$ cat src/rtl/hazard_stall_ctrl.sv
// rtl/hazard_stall_ctrl.sv - ID-stage stall/flush control for load-use, taken branch and mul/div hazards
module hazard_stall_ctrl #(
  parameter int MULDIV_LAT = 4,
  parameter int CNT_W      = 16,
  localparam int CW        = $clog2(MULDIV_LAT)
) (
  input  logic             clk,
  input  logic             rst,
  input  logic [4:0]       id_rs_i,
  input  logic [4:0]       id_rt_i,
  input  logic             id_uses_rs_i,
  input  logic             id_uses_rt_i,
  input  logic             id_muldiv_i,
  input  logic             ex_memread_i,
  input  logic [4:0]       ex_rd_i,
  input  logic             ex_branch_taken_i,
  output logic             pc_write_o,
  output logic             ifid_stall_o,
  output logic             ifid_flush_o,
  output logic             idex_flush_o,
  output logic             muldiv_start_o,
  output logic             muldiv_done_o,
  output logic             muldiv_abort_o,
  output logic [CNT_W-1:0] stall_cnt_o,
  output logic [CNT_W-1:0] flush_cnt_o
);

  typedef enum logic {RUN, MD_WAIT} state_t;

  state_t        st, st_n;
  logic [CW-1:0] cnt, cnt_n;
  logic          lu;

  assign lu = ex_memread_i && (ex_rd_i != 5'd0) &&
              ((id_uses_rs_i && (ex_rd_i == id_rs_i)) ||
               (id_uses_rt_i && (ex_rd_i == id_rt_i)));

  always_ff @(posedge clk or negedge rst) begin
    if (!rst) begin
      st  <= RUN;
      cnt <= '0;
    end else begin
      st  <= st_n;
      cnt <= cnt_n;
    end
  end

  always_comb begin
    st_n           = st;
    cnt_n          = cnt;
    pc_write_o     = 1'b1;
    ifid_stall_o   = 1'b0;
    ifid_flush_o   = 1'b0;
    idex_flush_o   = 1'b0;
    muldiv_start_o = 1'b0;
    muldiv_done_o  = 1'b0;
    muldiv_abort_o = 1'b0;
    case (st)
      RUN: begin
        if (ex_branch_taken_i) begin
          ifid_flush_o = 1'b1;
          idex_flush_o = 1'b1;
        end else if (lu) begin
          pc_write_o   = 1'b0;
          ifid_stall_o = 1'b1;
          idex_flush_o = 1'b1;
        end else if (id_muldiv_i) begin
          pc_write_o     = 1'b0;
          ifid_stall_o   = 1'b1;
          idex_flush_o   = 1'b1;
          muldiv_start_o = 1'b1;
          st_n           = MD_WAIT;
          cnt_n          = CW'(MULDIV_LAT - 1);
        end
      end
      MD_WAIT: begin
        // EX only holds bubbles here, so load-use and a new mul/div cannot arise
        if (ex_branch_taken_i) begin
          ifid_flush_o   = 1'b1;
          idex_flush_o   = 1'b1;
          muldiv_abort_o = 1'b1;
          st_n           = RUN;
          cnt_n          = '0;
        end else if (cnt > CW'(1)) begin
          pc_write_o   = 1'b0;
          ifid_stall_o = 1'b1;
          idex_flush_o = 1'b1;
          cnt_n        = cnt - CW'(1);
        end else begin
          muldiv_done_o = 1'b1;
          st_n          = RUN;
          cnt_n         = '0;
        end
      end
      default: begin
        st_n  = RUN;
        cnt_n = '0;
      end
    endcase
    if (!rst) begin
      pc_write_o     = 1'b0;
      ifid_stall_o   = 1'b0;
      ifid_flush_o   = 1'b0;
      idex_flush_o   = 1'b0;
      muldiv_start_o = 1'b0;
      muldiv_done_o  = 1'b0;
      muldiv_abort_o = 1'b0;
    end
  end

  always_ff @(posedge clk or negedge rst) begin
    if (!rst) begin
      stall_cnt_o <= '0;
      flush_cnt_o <= '0;
    end else begin
      if (ifid_stall_o && (stall_cnt_o != {CNT_W{1'b1}}))
        stall_cnt_o <= stall_cnt_o + CNT_W'(1);
      if (ifid_flush_o && (flush_cnt_o != {CNT_W{1'b1}}))
        flush_cnt_o <= flush_cnt_o + CNT_W'(1);
    end
  end

endmodule

$ cat config.mk
export PLATFORM = asap7
export DESIGN_NAME = hazard_stall_ctrl
export DESIGN_NICKNAME = d
export VERILOG_FILES = /design/src/rtl/hazard_stall_ctrl.sv
export SDC_FILE = /design/constraint.sdc
export NUM_CORES = 1
export LEC_CHECK = 0
export ABC_AREA = 1
export BUFFER_PORTS_ARGS = -buffer_cell BUFx2_ASAP7_75t_R
export CORE_MARGIN = 1.2
export CORE_UTILIZATION = 40
export CORNER = TC
export CTS_BUF_LIST = BUFx8_ASAP7_75t_R
export DETAILED_ROUTE_END_ITERATION = 16
export PLACE_DENSITY = 0.58
export SYNTH_ARGS = -nofsm -noshare
export SYNTH_HDL_FRONTEND = slang
export SYNTH_SLANG_ARGS = --single-unit
$ cat constraint.sdc
# times in ps, capacitances in fF
create_clock -name clk -period 380 [get_ports clk]
set_input_delay 38 -clock clk [delete_from_list [all_inputs] [get_ports clk]]
set_output_delay 38 -clock clk [all_outputs]
set_load 1 [all_outputs]
$ cat asap7_excerpts/config.mk
# Excerpt of asap7/config.mk
# A value set with ?= is a default, which the design's own settings replace.
export DONT_USE_CELLS          = *x1p*_ASAP7* *xp*_ASAP7*
export DONT_USE_CELLS          += SDF* ICG*
export IO_PLACER_H             ?= M4
export IO_PLACER_V             ?= M5
export MIN_ROUTING_LAYER       ?= M2
export MIN_CLK_ROUTING_LAYER   ?= M4
export MAX_ROUTING_LAYER       ?= M7
$ cat asap7_excerpts/tech.lef
# Excerpt of asap7/lef/asap7_tech_1x_201209.lef
LAYER M2
  TYPE ROUTING ;
  DIRECTION HORIZONTAL ;
  WIDTH 0.018 ;
  PITCH 0.045 0.036 ;
END M2
LAYER M3
  TYPE ROUTING ;
  DIRECTION VERTICAL ;
  PITCH 0.036 ;
  WIDTH 0.018 ;
END M3
LAYER M4
  TYPE ROUTING ;
  DIRECTION HORIZONTAL ;
  PITCH 0.048 ;
  WIDTH 0.024 ;
END M4
LAYER M5
  TYPE ROUTING ;
  DIRECTION VERTICAL ;
  PITCH 0.048 ;
  WIDTH 0.024 ;
END M5
LAYER M6
  TYPE ROUTING ;
  DIRECTION HORIZONTAL ;
  PITCH 0.064 ;
  WIDTH 0.032 ;
END M6
LAYER M7
  TYPE ROUTING ;
  DIRECTION VERTICAL ;
  PITCH 0.064 ;
  WIDTH 0.032 ;
  TYPE ROUTING ;
  DIRECTION VERTICAL ;
END M7
# Excerpt of asap7/lef/asap7sc7p5t_28_R_1x_220121a.lef
SITE asap7sc7p5t
  CLASS CORE ;
  SIZE 0.054 BY 0.270 ;
END asap7sc7p5t
$ cat asap7_excerpts/setRC.tcl
# Excerpt of asap7/setRC.tcl
# kohm/um and fF/um, for estimates until the routed wires are extracted.
set_layer_rc -layer M2 -resistance 4.62311E-02 -capacitance 1.84542E-01
set_layer_rc -layer M3 -resistance 3.63251E-02 -capacitance 1.53955E-01
set_layer_rc -layer M4 -resistance 2.03083E-02 -capacitance 1.89434E-01
set_layer_rc -layer M5 -resistance 1.93005E-02 -capacitance 1.71593E-01
set_layer_rc -layer M6 -resistance 1.18619E-02 -capacitance 1.76146E-01
set_layer_rc -layer M7 -resistance 1.25311E-02 -capacitance 1.47030E-01
set_wire_rc -signal -resistance 3.23151E-02 -capacitance 1.73323E-01
set_wire_rc -clock -resistance 5.13971E-02 -capacitance 1.44549E-01
$ cat asap7_excerpts/cells.lib
/* Parts of the Liberty data used for synthesis and timing (excerpt, values as in the source).
   Cells: for some kinds of gate, the type with the most total area after synthesis of run 1. It
   also covers part of the worst setup path after synthesis of run 1. Delay tables are given for
   some arcs of that path, cut to the rows and columns near its slews and loads. The other tables
   are samples, cut to their first index points. Units and nominal conditions, the same in each
   file, are given once. Everything else is left out. */
/* asap7/lib/NLDM/asap7sc7p5t_INVBUF_RVT_TT_nldm_220122.lib.gz */
library (asap7sc7p5t_INVBUF_RVT_TT_nldm_211120) {
  delay_model : table_lookup;
  capacitive_load_unit (1,ff);
  leakage_power_unit : "1pW";
  time_unit : "1ps";
  voltage_unit : "1V";
  nom_temperature : 25;
  nom_voltage : 0.7;
  operating_conditions (PVT_0P7V_25C) {
    process : 1;
    temperature : 25;
    voltage : 0.7;
  }
  lu_table_template (delay_template_7x7_x1) {
    variable_1 : input_net_transition;
    variable_2 : total_output_net_capacitance;
  }
  cell (BUFx12f_ASAP7_75t_R) {
    area : 0.26244;
    pin (Y) {
      direction : output;
      function : "A";
      timing () {
        related_pin : "A";
        timing_sense : positive_unate;
        timing_type : combinational;
        cell_fall (delay_template_7x7_x1) {
          index_1 ("20, 40");
          index_2 ("5.76, 11.52");
          values ( \
            "21.6225, 23.9807", \
            "27.5888, 30.0249" \
          );
        }
      }
    }
    pin (A) {
      direction : input;
      capacitance : 2.34288;
    }
  }
}
/* asap7/lib/NLDM/asap7sc7p5t_OA_RVT_TT_nldm_211120.lib.gz */
library (asap7sc7p5t_OA_RVT_TT_nldm_211120) {
  lu_table_template (delay_template_7x7_x1) {
    variable_1 : input_net_transition;
    variable_2 : total_output_net_capacitance;
  }
  cell (OAI21x1_ASAP7_75t_R) {
    area : 0.11664;
    leakage_power () {
      value : 140.085;
    }
    pin (Y) {
      direction : output;
      function : "(!A1 * !A2) + (!B)";
      timing () {
        related_pin : "A1";
        timing_sense : negative_unate;
        timing_type : combinational;
        cell_rise (delay_template_7x7_x1) {
          index_1 ("10, 20");
          index_2 ("0.72, 1.44");
          values ( \
            "11.8486, 14.727", \
            "14.9952, 18.023" \
          );
        }
      }
    }
    pin (A1) {
      direction : input;
      capacitance : 1.1124;
    }
    pin (A2) {
      direction : input;
      capacitance : 0.952497;
    }
    pin (B) {
      direction : input;
      capacitance : 1.25069;
    }
  }
}
/* asap7/lib/NLDM/asap7sc7p5t_SEQ_RVT_TT_nldm_220123.lib */
library (asap7sc7p5t_SEQ_RVT_TT_nldm_220123) {
  lu_table_template (delay_template_7x7) {
    variable_1 : input_net_transition;
    variable_2 : total_output_net_capacitance;
  }
  power_lut_template (passive_power_template_7x1) {
    variable_1 : input_transition_time;
  }
  cell (DFFASRHQNx1_ASAP7_75t_R) {
    area : 0.37908;
    leakage_power () {
      value : 288.555;
    }
    pin (QN) {
      direction : output;
      function : "IQN";
      timing () {
        related_pin : "CLK";
        timing_sense : non_unate;
        timing_type : rising_edge;
        cell_rise (delay_template_7x7) {
          index_1 ("5, 10");
          index_2 ("2.88, 5.76");
          values ( \
            "65.0016, 79.1087", \
            "66.7304, 80.8384" \
          );
        }
      }
    }
    pin (CLK) {
      direction : input;
      capacitance : 0.462899;
      internal_power () {
        when : "(!D * !RESETN * !SETN * !QN)";
        rise_power (passive_power_template_7x1) {
          index_1 ("5, 10");
          values ( \
            "0.267014, 0.264108" \
          );
        }
      }
    }
    pin (D) {
      direction : input;
      capacitance : 0.561679;
    }
    pin (RESETN) {
      direction : input;
      capacitance : 0.73979;
    }
    pin (SETN) {
      direction : input;
      capacitance : 1.07945;
    }
    ff (IQN,IQNN) {
      clear : "!SETN";
      clocked_on : "CLK";
      next_state : "!D";
      preset : "!RESETN";
    }
  }
}
/* asap7/lib/NLDM/asap7sc7p5t_SIMPLE_RVT_TT_nldm_211120.lib.gz */
library (asap7sc7p5t_SIMPLE_RVT_TT_nldm_211120) {
  lu_table_template (delay_template_7x7_x1) {
    variable_1 : input_net_transition;
    variable_2 : total_output_net_capacitance;
  }
  cell (NAND2x2_ASAP7_75t_R) {
    area : 0.1458;
    pin (Y) {
      direction : output;
      function : "(!A) + (!B)";
      timing () {
        related_pin : "A";
        timing_sense : negative_unate;
        timing_type : combinational;
        cell_fall (delay_template_7x7_x1) {
          index_1 ("20, 40, 80");
          index_2 ("5.76, 11.52");
          values ( \
            "17.5274, 25.8367", \
            "21.4643, 30.6183", \
            "27.0578, 38.0637" \
          );
        }
      }
    }
    pin (A) {
      direction : input;
      capacitance : 1.92205;
    }
    pin (B) {
      direction : input;
      capacitance : 2.03952;
    }
  }
  cell (NAND3x2_ASAP7_75t_R) {
    area : 0.2916;
    pin (Y) {
      direction : output;
      function : "(!A) + (!B) + (!C)";
      timing () {
        related_pin : "A";
        timing_sense : negative_unate;
        timing_type : combinational;
        cell_rise (delay_template_7x7_x1) {
          index_1 ("10, 20, 40, 80, 160");
          index_2 ("2.88, 5.76");
          values ( \
            "14.8976, 20.9829", \
            "18.3944, 24.4955", \
            "24.3837, 31.6093", \
            "33.1407, 42.8769", \
            "45.8685, 59.0778" \
          );
        }
      }
    }
    pin (A) {
      direction : input;
      capacitance : 2.64384;
    }
    pin (B) {
      direction : input;
      capacitance : 2.58437;
    }
    pin (C) {
      direction : input;
      capacitance : 2.38467;
    }
  }
  cell (NOR2x1_ASAP7_75t_R) {
    area : 0.08748;
    leakage_power () {
      value : 82.0628;
    }
    pin (Y) {
      direction : output;
      function : "(!A * !B)";
    }
    pin (A) {
      direction : input;
      capacitance : 1.00136;
    }
    pin (B) {
      direction : input;
      capacitance : 1.01718;
    }
  }
  cell (NOR2x2_ASAP7_75t_R) {
    area : 0.1458;
    pin (Y) {
      direction : output;
      function : "(!A * !B)";
      timing () {
        related_pin : "B";
        timing_sense : negative_unate;
        timing_type : combinational;
        cell_fall (delay_template_7x7_x1) {
          index_1 ("20, 40");
          index_2 ("1.44, 2.88");
          values ( \
            "11.8038, 14.945", \
            "15.4181, 19.7415" \
          );
        }
      }
    }
    pin (A) {
      direction : input;
      capacitance : 1.93079;
    }
    pin (B) {
      direction : input;
      capacitance : 2.05083;
    }
  }
  cell (XOR2x2_ASAP7_75t_R) {
    area : 0.16038;
    leakage_power () {
      value : 239.295;
    }
    pin (Y) {
      direction : output;
      function : "(A * !B) + (!A * B)";
    }
    pin (A) {
      direction : input;
      capacitance : 0.920837;
    }
    pin (B) {
      direction : input;
      capacitance : 0.972031;
    }
  }
}
# [Cells and area after synthesis of run 1, for the excerpt's cell types]
[synth_cell_usage] cell_type="DFFASRHQNx1" count=35 total_area_um2=13.268
[synth_cell_usage] cell_type="OAI21x1" count=49 total_area_um2=5.715
[synth_cell_usage] cell_type="XOR2x2" count=24 total_area_um2=3.849
[synth_cell_usage] cell_type="NOR2x1" count=29 total_area_um2=2.537
[synth_cell_usage] cell_type="NAND3x2" count=4 total_area_um2=1.166
[synth_cell_usage] cell_type="NAND2x2" count=3 total_area_um2=0.437
[synth_cell_usage] cell_type="NOR2x2" count=3 total_area_um2=0.437
[synth_cell_usage] cell_type="BUFx12f" count=1 total_area_um2=0.262
[synth_cell_usage] cell_type="types not in the excerpt (26)" count=138 total_area_um2=12.480
[synth_cell_usage] cell_type="all cells" count=286 total_area_um2=40.153

# [Slew, load and delay along the worst setup path after synthesis of run 1]
# No wires, ideal clock.
[synth_path_start] path_kind="register -> register" launch_clk_at_ps=0.0
[synth_path_arcs] cell_type="DFFASRHQNx1" pins="CLK->QN" edge_in_out="rise->rise" in_slew_ps=0.0 output_load_fF=5.08 arc_delay_ps=74.0 out_arrival_ps=74.0
[synth_path_arcs] cell_type="NOR3x2" pins="B->Y" edge_in_out="rise->fall" in_slew_ps=57.6 output_load_fF=4.56 arc_delay_ps=31.7 out_arrival_ps=105.8
[synth_path_arcs] cell_type="NAND3x2" pins="A->Y" edge_in_out="fall->rise" in_slew_ps=33.2 output_load_fF=4.52 arc_delay_ps=26.2 out_arrival_ps=132.0
[synth_path_arcs] cell_type="NOR3x2" pins="A->Y" edge_in_out="rise->fall" in_slew_ps=33.6 output_load_fF=7.43 arc_delay_ps=28.7 out_arrival_ps=160.7
[synth_path_arcs] cell_type="NAND3x2" pins="A->Y" edge_in_out="fall->rise" in_slew_ps=42.1 output_load_fF=5.55 arc_delay_ps=31.7 out_arrival_ps=192.4
[synth_path_arcs] cell_type="NOR2x2" pins="B->Y" edge_in_out="rise->fall" in_slew_ps=37.9 output_load_fF=2.61 arc_delay_ps=18.4 out_arrival_ps=210.8
[synth_path_arcs] cell_type="NAND2x2" pins="B->Y" edge_in_out="fall->rise" in_slew_ps=21.2 output_load_fF=3.18 arc_delay_ps=17.9 out_arrival_ps=228.7
[synth_path_arcs] cell_type="NAND2x2" pins="A->Y" edge_in_out="rise->fall" in_slew_ps=25.4 output_load_fF=6.73 arc_delay_ps=20.0 out_arrival_ps=248.8
[synth_path_arcs] cell_type="BUFx12f" pins="A->Y" edge_in_out="fall->fall" in_slew_ps=27.9 output_load_fF=10.97 arc_delay_ps=26.1 out_arrival_ps=274.9
[synth_path_arcs] cell_type="OAI21x1" pins="A1->Y" edge_in_out="fall->rise" in_slew_ps=12.4 output_load_fF=0.56 arc_delay_ps=11.9 out_arrival_ps=286.8
[synth_capture] arrival_time_ps=286.8 t_required_ps=357.2 slack_ps=70.4

==> results of run 1 <==
## metrics by stage
stage,utilization (%),cells,power (uW),worst slack (ps),area (um2)
floorplan,-,320,264,70.4,41.6
global placement,49.0,446,301,49.7,47.3
finish,50.3,454,399,47.1,48.6
detailed placement,49.0,446,301,43.7,47.3
CTS,50.3,454,403,45.8,48.6
global route,50.3,454,416,29.3,48.6
## Yosys cell counts
library cell / n
AND2x2: 4
AND3x1: 6
AND4x1: 1
AO21x1: 5
AOI211x1: 1
AOI21x1: 4
AOI22x1: 1
BUFx12f: 1
BUFx2: 4
BUFx3: 1
BUFx4f: 1
BUFx6f: 2
DFFASRHQNx1: 35
INVx1: 52
INVx2: 4
INVx8: 1
NAND2x1: 17
NAND2x2: 3
NAND3x1: 6
NAND3x2: 4
NOR2x1: 29
NOR2x2: 3
NOR3x1: 2
NOR3x2: 5
OA21x2: 1
OAI21x1: 49
OAI22x1: 3
OR2x2: 1
OR3x1: 5
OR4x1: 2
TIEHIx1: 1
XNOR2x1: 1
XNOR2x2: 7
XOR2x2: 24
## worst max-delay path, stage by stage (launching register included)
cell and delay, ps:
DFFASRHQNx1 87, NOR3x2 33, NAND3x2 28, NOR3x2 29, NAND3x2 33, NOR2x2 19
NAND2x2 18, NAND2x2 35, OAI21x1 23
## area by class of cell
cell class | instances | area (um2) | share of cell area [%]
clock buffer | 7 | 1.22 | 2.52
clock inverter | 1 | 0.0437 | 0.0900
inverter | 57 | 2.65 | 5.46
multi-input combinational | 184 | 23.1 | 47.6
sequential | 35 | 13.3 | 27.3
tap | 72 | 2.10 | 4.32
tie | 35 | 1.53 | 3.15
timing repair buffer | 63 | 4.64 | 9.54
## sequential cells by signal, summed over array words and instances, names as in the netlist
| signal | cells |
|---|---|
| cnt | 2 |
| flush_cnt_o | 16 |
| st | 1 |
| stall_cnt_o | 16 |
## logic make-up (layout without fill, tap and decap cells)
logic type,after synthesis,count (layout),share of synthesized area (%)
flip-flops,35,35,33.0
XOR/XNOR,32,32,12.8
AO/OA/AOI/OAI,64,64,18.6
other,1,35,0.109
AND/OR/NAND/NOR,88,88,26.2
buffers and inverters,66,128,9.22
## routing by layer
metal  vias up  share of wire, %  track usage [%]
M7           -                 0                0
M6           0                 0                0
M5           0               4.4             2.00
M4          30               8.2             2.59
M3         100                49             12.2
M2        1460                38             12.4
M1        1039                 -                -
## power by group through the flow
stage | Clock (uW) | Combinational, uW | Sequential (uW)
2_1_floorplan | 0 | 127 | 137
3_3_place_gp | 0 | 158 | 143
3_5_place_dp | 0 | 158 | 143
4_1_cts | 103 | 159 | 142
5_1_grt | 106 | 167 | 144
6_report | 101 | 156 | 141
## how the worst max path moves through the flow
stage | cells past startpoint | slack [ps] | start | to
2_1_floorplan | 9 | 70 | stall_cnt_o[1]$_DFFE_PN0P_ | stall_cnt_o[10]$_DFFE_PN0P_
3_3_place_gp | 8 | 50 | stall_cnt_o[0]$_DFFE_PN0P_ | stall_cnt_o[7]$_DFFE_PN0P_
3_5_place_dp | 8 | 44 | stall_cnt_o[0]$_DFFE_PN0P_ | stall_cnt_o[8]$_DFFE_PN0P_
4_1_cts | 8 | 46 | stall_cnt_o[0]$_DFFE_PN0P_ | stall_cnt_o[4]$_DFFE_PN0P_
5_1_grt | 8 | 29 | stall_cnt_o[0]$_DFFE_PN0P_ | stall_cnt_o[10]$_DFFE_PN0P_
6_report | 8 | 47 | stall_cnt_o[0]$_DFFE_PN0P_ | stall_cnt_o[6]$_DFFE_PN0P_
## cells in the final DEF (no fill, tap or decap), drive strengths merged
cell type / count
XNOR2: 8
AOI211: 1
BUF: 70
DFFASRHQN: 35
AND3: 6
AO21: 5
AOI22: 1
NOR3: 7
NAND2: 20
AOI21: 4
OA21: 1
OR3: 5
NAND3: 10
OAI21: 49
TIEHI: 35
NOR2: 32
OR2: 1
OR4: 2
AND2: 4
AND4: 1
INV: 58
OAI22: 3
XOR2: 24
==> metrics.cfg, run 1 <==
[routing]
ant_nets = 0
viasPerCell = 5.79
drt_first_iter_violations = 30
first_pass_iters = 2
post_drt_wl_per_cell_um = 1.59
wl_m2_um = 273
routed_wl_um = 720
route.vias.total = 2629
wl_m4_um = 59
wl_m3_um = 355
remaining_drc_errors = 0

[floorplan]
die_area_um2 = 154
core_um2 = 96.6
die_h_um = 12.4
ios = 61
die_w_um = 12.4
rows = 36
initial_core_util_pct = 41.6

[global_routing]
grt_max_degree = 40
grt_overflow_total = 0
grt_pass1_vias = 2679
grt_pass1_wl_um = 1200
grtUsageTotal_pct = 5.98

[layout]
nFillCells = 533
finalNetCount = 403
num_antenna_cells = 0
layout-drive-gt1-share_pct = 33.2
area_delta_synth_final_pct = 21.0

[yosys]
synth_area_um2 = 40.2
yosysUniqueCellTypes = 34
synth_top_area_share_pct = 33.0
ys_seq_elements = 35
netlist_instances = 286
yosysSeqAreaShare_pct = 33.0
postSynthAreaPerCell_um2 = 0.140
yosysTopAreaCell = DFFASRHQNx1
yosys_warnings = 1
synthTopCellsByArea = DFFASRHQNx1, OAI21x1, XOR2x2

[worst_setup_path]
crit_path_start_kind = flop
critPathMaxFanout = 14
crit_path_end_kind = flop
r2r-start = stall_cnt_o[0]$_DFFE_PN0P_
r2r-end = stall_cnt_o[6]$_DFFE_PN0P_
reg2reg_depth = 8
worst-endpoint-arrival_ps = 359
crit_type = flop to flop
required_ps = 406
rrSetupSlack_ps = 47

[sta]
hold_viol = 0
setup_viol = 0
tightest_slew_ps = 114
slew_viol_final = 0
whs_ps = 31.5
fin_skew_ps = 3.43
fmax_mhz = 3000
finalSetupTns_ps = 0
fin_crit_ps = 333
max-slew-margin-rel_pct = 64.4
rsz0062_at_grt = no
period_share_pct = 87.6

[clock_tree]
ctsHoldBuffers = 0
cts_tree = done
clk_pin_slew_ps = 16
cts.repair.resized = 0
cts_setup_buffers = 0
cts_num_sinks = 35
cts_root_buffer = BUFx8
cts_htree_levels = 2
clock_latency_ps = 48
cts_made_buffers = 5
cts_max_path_buffers = 2

[placement]
portBuffers = 60
gp_congestion = 0.540
dp_hpwl_um = 571

[power_and_ir_drop]
intPower_uw = 247
p_clk_share_pct = 25.4
share_comb_of_total_power_pct = 39.2
seqPwrFrac_pct = 35.5
switching_share_pct = 38.0
p_leak_uw = 0.0346
peakVddDrop_uv = 3090
p_switching_uw = 152
power.density_nw_per_um2 = 8210

[status]
status = complete, no violations

[hold_path]
hold_path.class = input pin to asynchronous set/reset pin

[flow_run]
cap_violations = 0

Power figures use the tool's default switching activity.
==> run 2: changes to the inputs <==
Settings changed: PLACE_DENSITY 0.58 to 0.67, SETUP_SLACK_MARGIN set to 15.0.
==> metrics.cfg, run 2 (synthesis gave the netlist of run 1 again) <==
[power_and_ir_drop]
peakVddDrop_uv = 3120
p_leak_uw = 0.0347
p_clk_share_pct = 25.8
power.density_nw_per_um2 = 8240
seqPwrFrac_pct = 35.2
switching_share_pct = 38.1
share_comb_of_total_power_pct = 39.0
intPower_uw = 248
p_switching_uw = 153

[clock_tree]
clock_latency_ps = 48
cts_tree = done
cts_num_sinks = 35
cts_setup_buffers = 0
cts_htree_levels = 2
cts_max_path_buffers = 2
cts_made_buffers = 5
cts.repair.resized = 0
cts_root_buffer = BUFx8
ctsHoldBuffers = 0
clk_pin_slew_ps = 17

[global_routing]
grt_pass1_wl_um = 1180
grt_max_degree = 40
grt_overflow_total = 0
grt_pass1_vias = 2605
grtUsageTotal_pct = 5.85

[floorplan]
ios = 61
initial_core_util_pct = 41.6
die_w_um = 12.4
die_area_um2 = 154
rows = 36
core_um2 = 96.6
die_h_um = 12.4

[sta]
setup_viol = 0
fmax_mhz = 3010
finalSetupTns_ps = 0
setup_ws_ps = 47.2
period_share_pct = 87.6
hold_viol = 0
tightest_slew_ps = 116
rsz0062_at_grt = no
fin_crit_ps = 333
fin_skew_ps = 3.29
max-slew-margin-rel_pct = 63.9
slew_viol_final = 0

[routing]
viasPerCell = 5.85
post_drt_wl_per_cell_um = 1.54
remaining_drc_errors = 0
first_pass_iters = 3
route.vias.total = 2655
routed_wl_um = 697
ant_nets = 0
drt_first_iter_violations = 28

[worst_setup_path]
critPathMaxFanout = 14
r2r-start = stall_cnt_o[0]$_DFFE_PN0P_
reg2reg_depth = 8
r2r-end = stall_cnt_o[8]$_DFFE_PN0P_
crit_path_start_kind = flop
crit_path_start = stall_cnt_o[0]$_DFFE_PN0P_
rrSetupSlack_ps = 47
crit_path_end = stall_cnt_o[8]$_DFFE_PN0P_
required_ps = 407
crit_path_end_kind = flop
worst-endpoint-arrival_ps = 359
crit_type = flop to flop

[layout]
finalNetCount = 403
top_regs = flush_cnt_o: 16 flops, stall_cnt_o: 16 flops, cnt: 2 flops
nFillCells = 545
num_antenna_cells = 0
layout_commonest_cell = BUFx2
layout-drive-gt1-share_pct = 33.5
fin_util_pct = 50.4
instances_no_fill = 454
area_delta_synth_final_pct = 21.1
layout_common_cells = BUFx2, INVx1, OAI21x1, DFFASRHQNx1, TIEHIx1

[hold_path]
hold_path.class = input pin to asynchronous set/reset pin

[status]
status = complete, no violations

[placement]
dp_cells = 446
dp_hpwl_um = 562
pre_cts_ws_ps = 45.9
gp_congestion = 0.528
portBuffers = 60

[flow_run]
cap_violations = 0

run 2: cell types whose count changed in the layout (fill, tap and decap cells not counted):
cell	before	now
INVx1	53	52
INVx4	0	1
run 2: cell type report:
type / count / area, um2 / share of cell area, %
inverter: 57 / 2.65 / 5.46
timing repair buffer: 63 / 4.64 / 9.53
sequential: 35 / 13.3 / 27.3
tie: 35 / 1.53 / 3.15
multi-input combinational: 184 / 23.1 / 47.6
clock inverter: 1 / 0.0875 / 0.180
tap: 72 / 2.10 / 4.32
clock buffer: 7 / 1.22 / 2.52
run 2: worst min path at each step:
stage                                start                          end  slack [ps]  depth (start not counted)
6_report                               rst   flush_cnt_o[6]$_DFFE_PN0P_          27                          2
5_1_grt                                rst   flush_cnt_o[7]$_DFFE_PN0P_          30                          2
4_1_cts                                rst   flush_cnt_o[7]$_DFFE_PN0P_          29                          2
3_5_place_dp   flush_cnt_o[14]$_DFFE_PN0P_  flush_cnt_o[14]$_DFFE_PN0P_          65                          1
3_3_place_gp   flush_cnt_o[14]$_DFFE_PN0P_  flush_cnt_o[14]$_DFFE_PN0P_          64                          1
2_1_floorplan                          rst           cnt[0]$_DFFE_PN0P_          17                          0
run 2: metal layers:
layer / vias up / routed length [um] / GRT usage, %
M1: 1039 / - / -
M2: 1463 / 261 / 12.5
M3: 126 / 333 / 11.6
M4: 27 / 70 / 2.62
M5: 0 / 32 / 1.92
M6: 0 / 0 / 0
M7: - / 0 / 0
run 2: critical path: stages, from the launching register on:
cell and delay [ps]:
DFFASRHQNx1 88, NOR3x2 33, NAND3x2 28, NOR3x2 29, NAND3x2 33, NOR2x2 19, NAND2x2 19, NAND2x2 35
OAI21x1 23
run 2: metrics by stage:
step	hold slack, ps	instance area [um2]	power [uW]
2_1_floorplan	16.8	41.6	264
3_3_place_gp	63.6	47.3	300
3_5_place_dp	64.8	47.3	301
4_1_cts	28.6	48.6	405
5_1_grt	29.9	48.6	418
6_report	27.2	48.6	401
run 2: power groups by stage:
stage	clock network, uW	logic (uW)	registers, uW
after floorplan	0	127	137
after global placement	0	157	143
after detailed placement	0	158	143
after CTS	105	159	142
after global routing	108	166	143
final	103	156	141
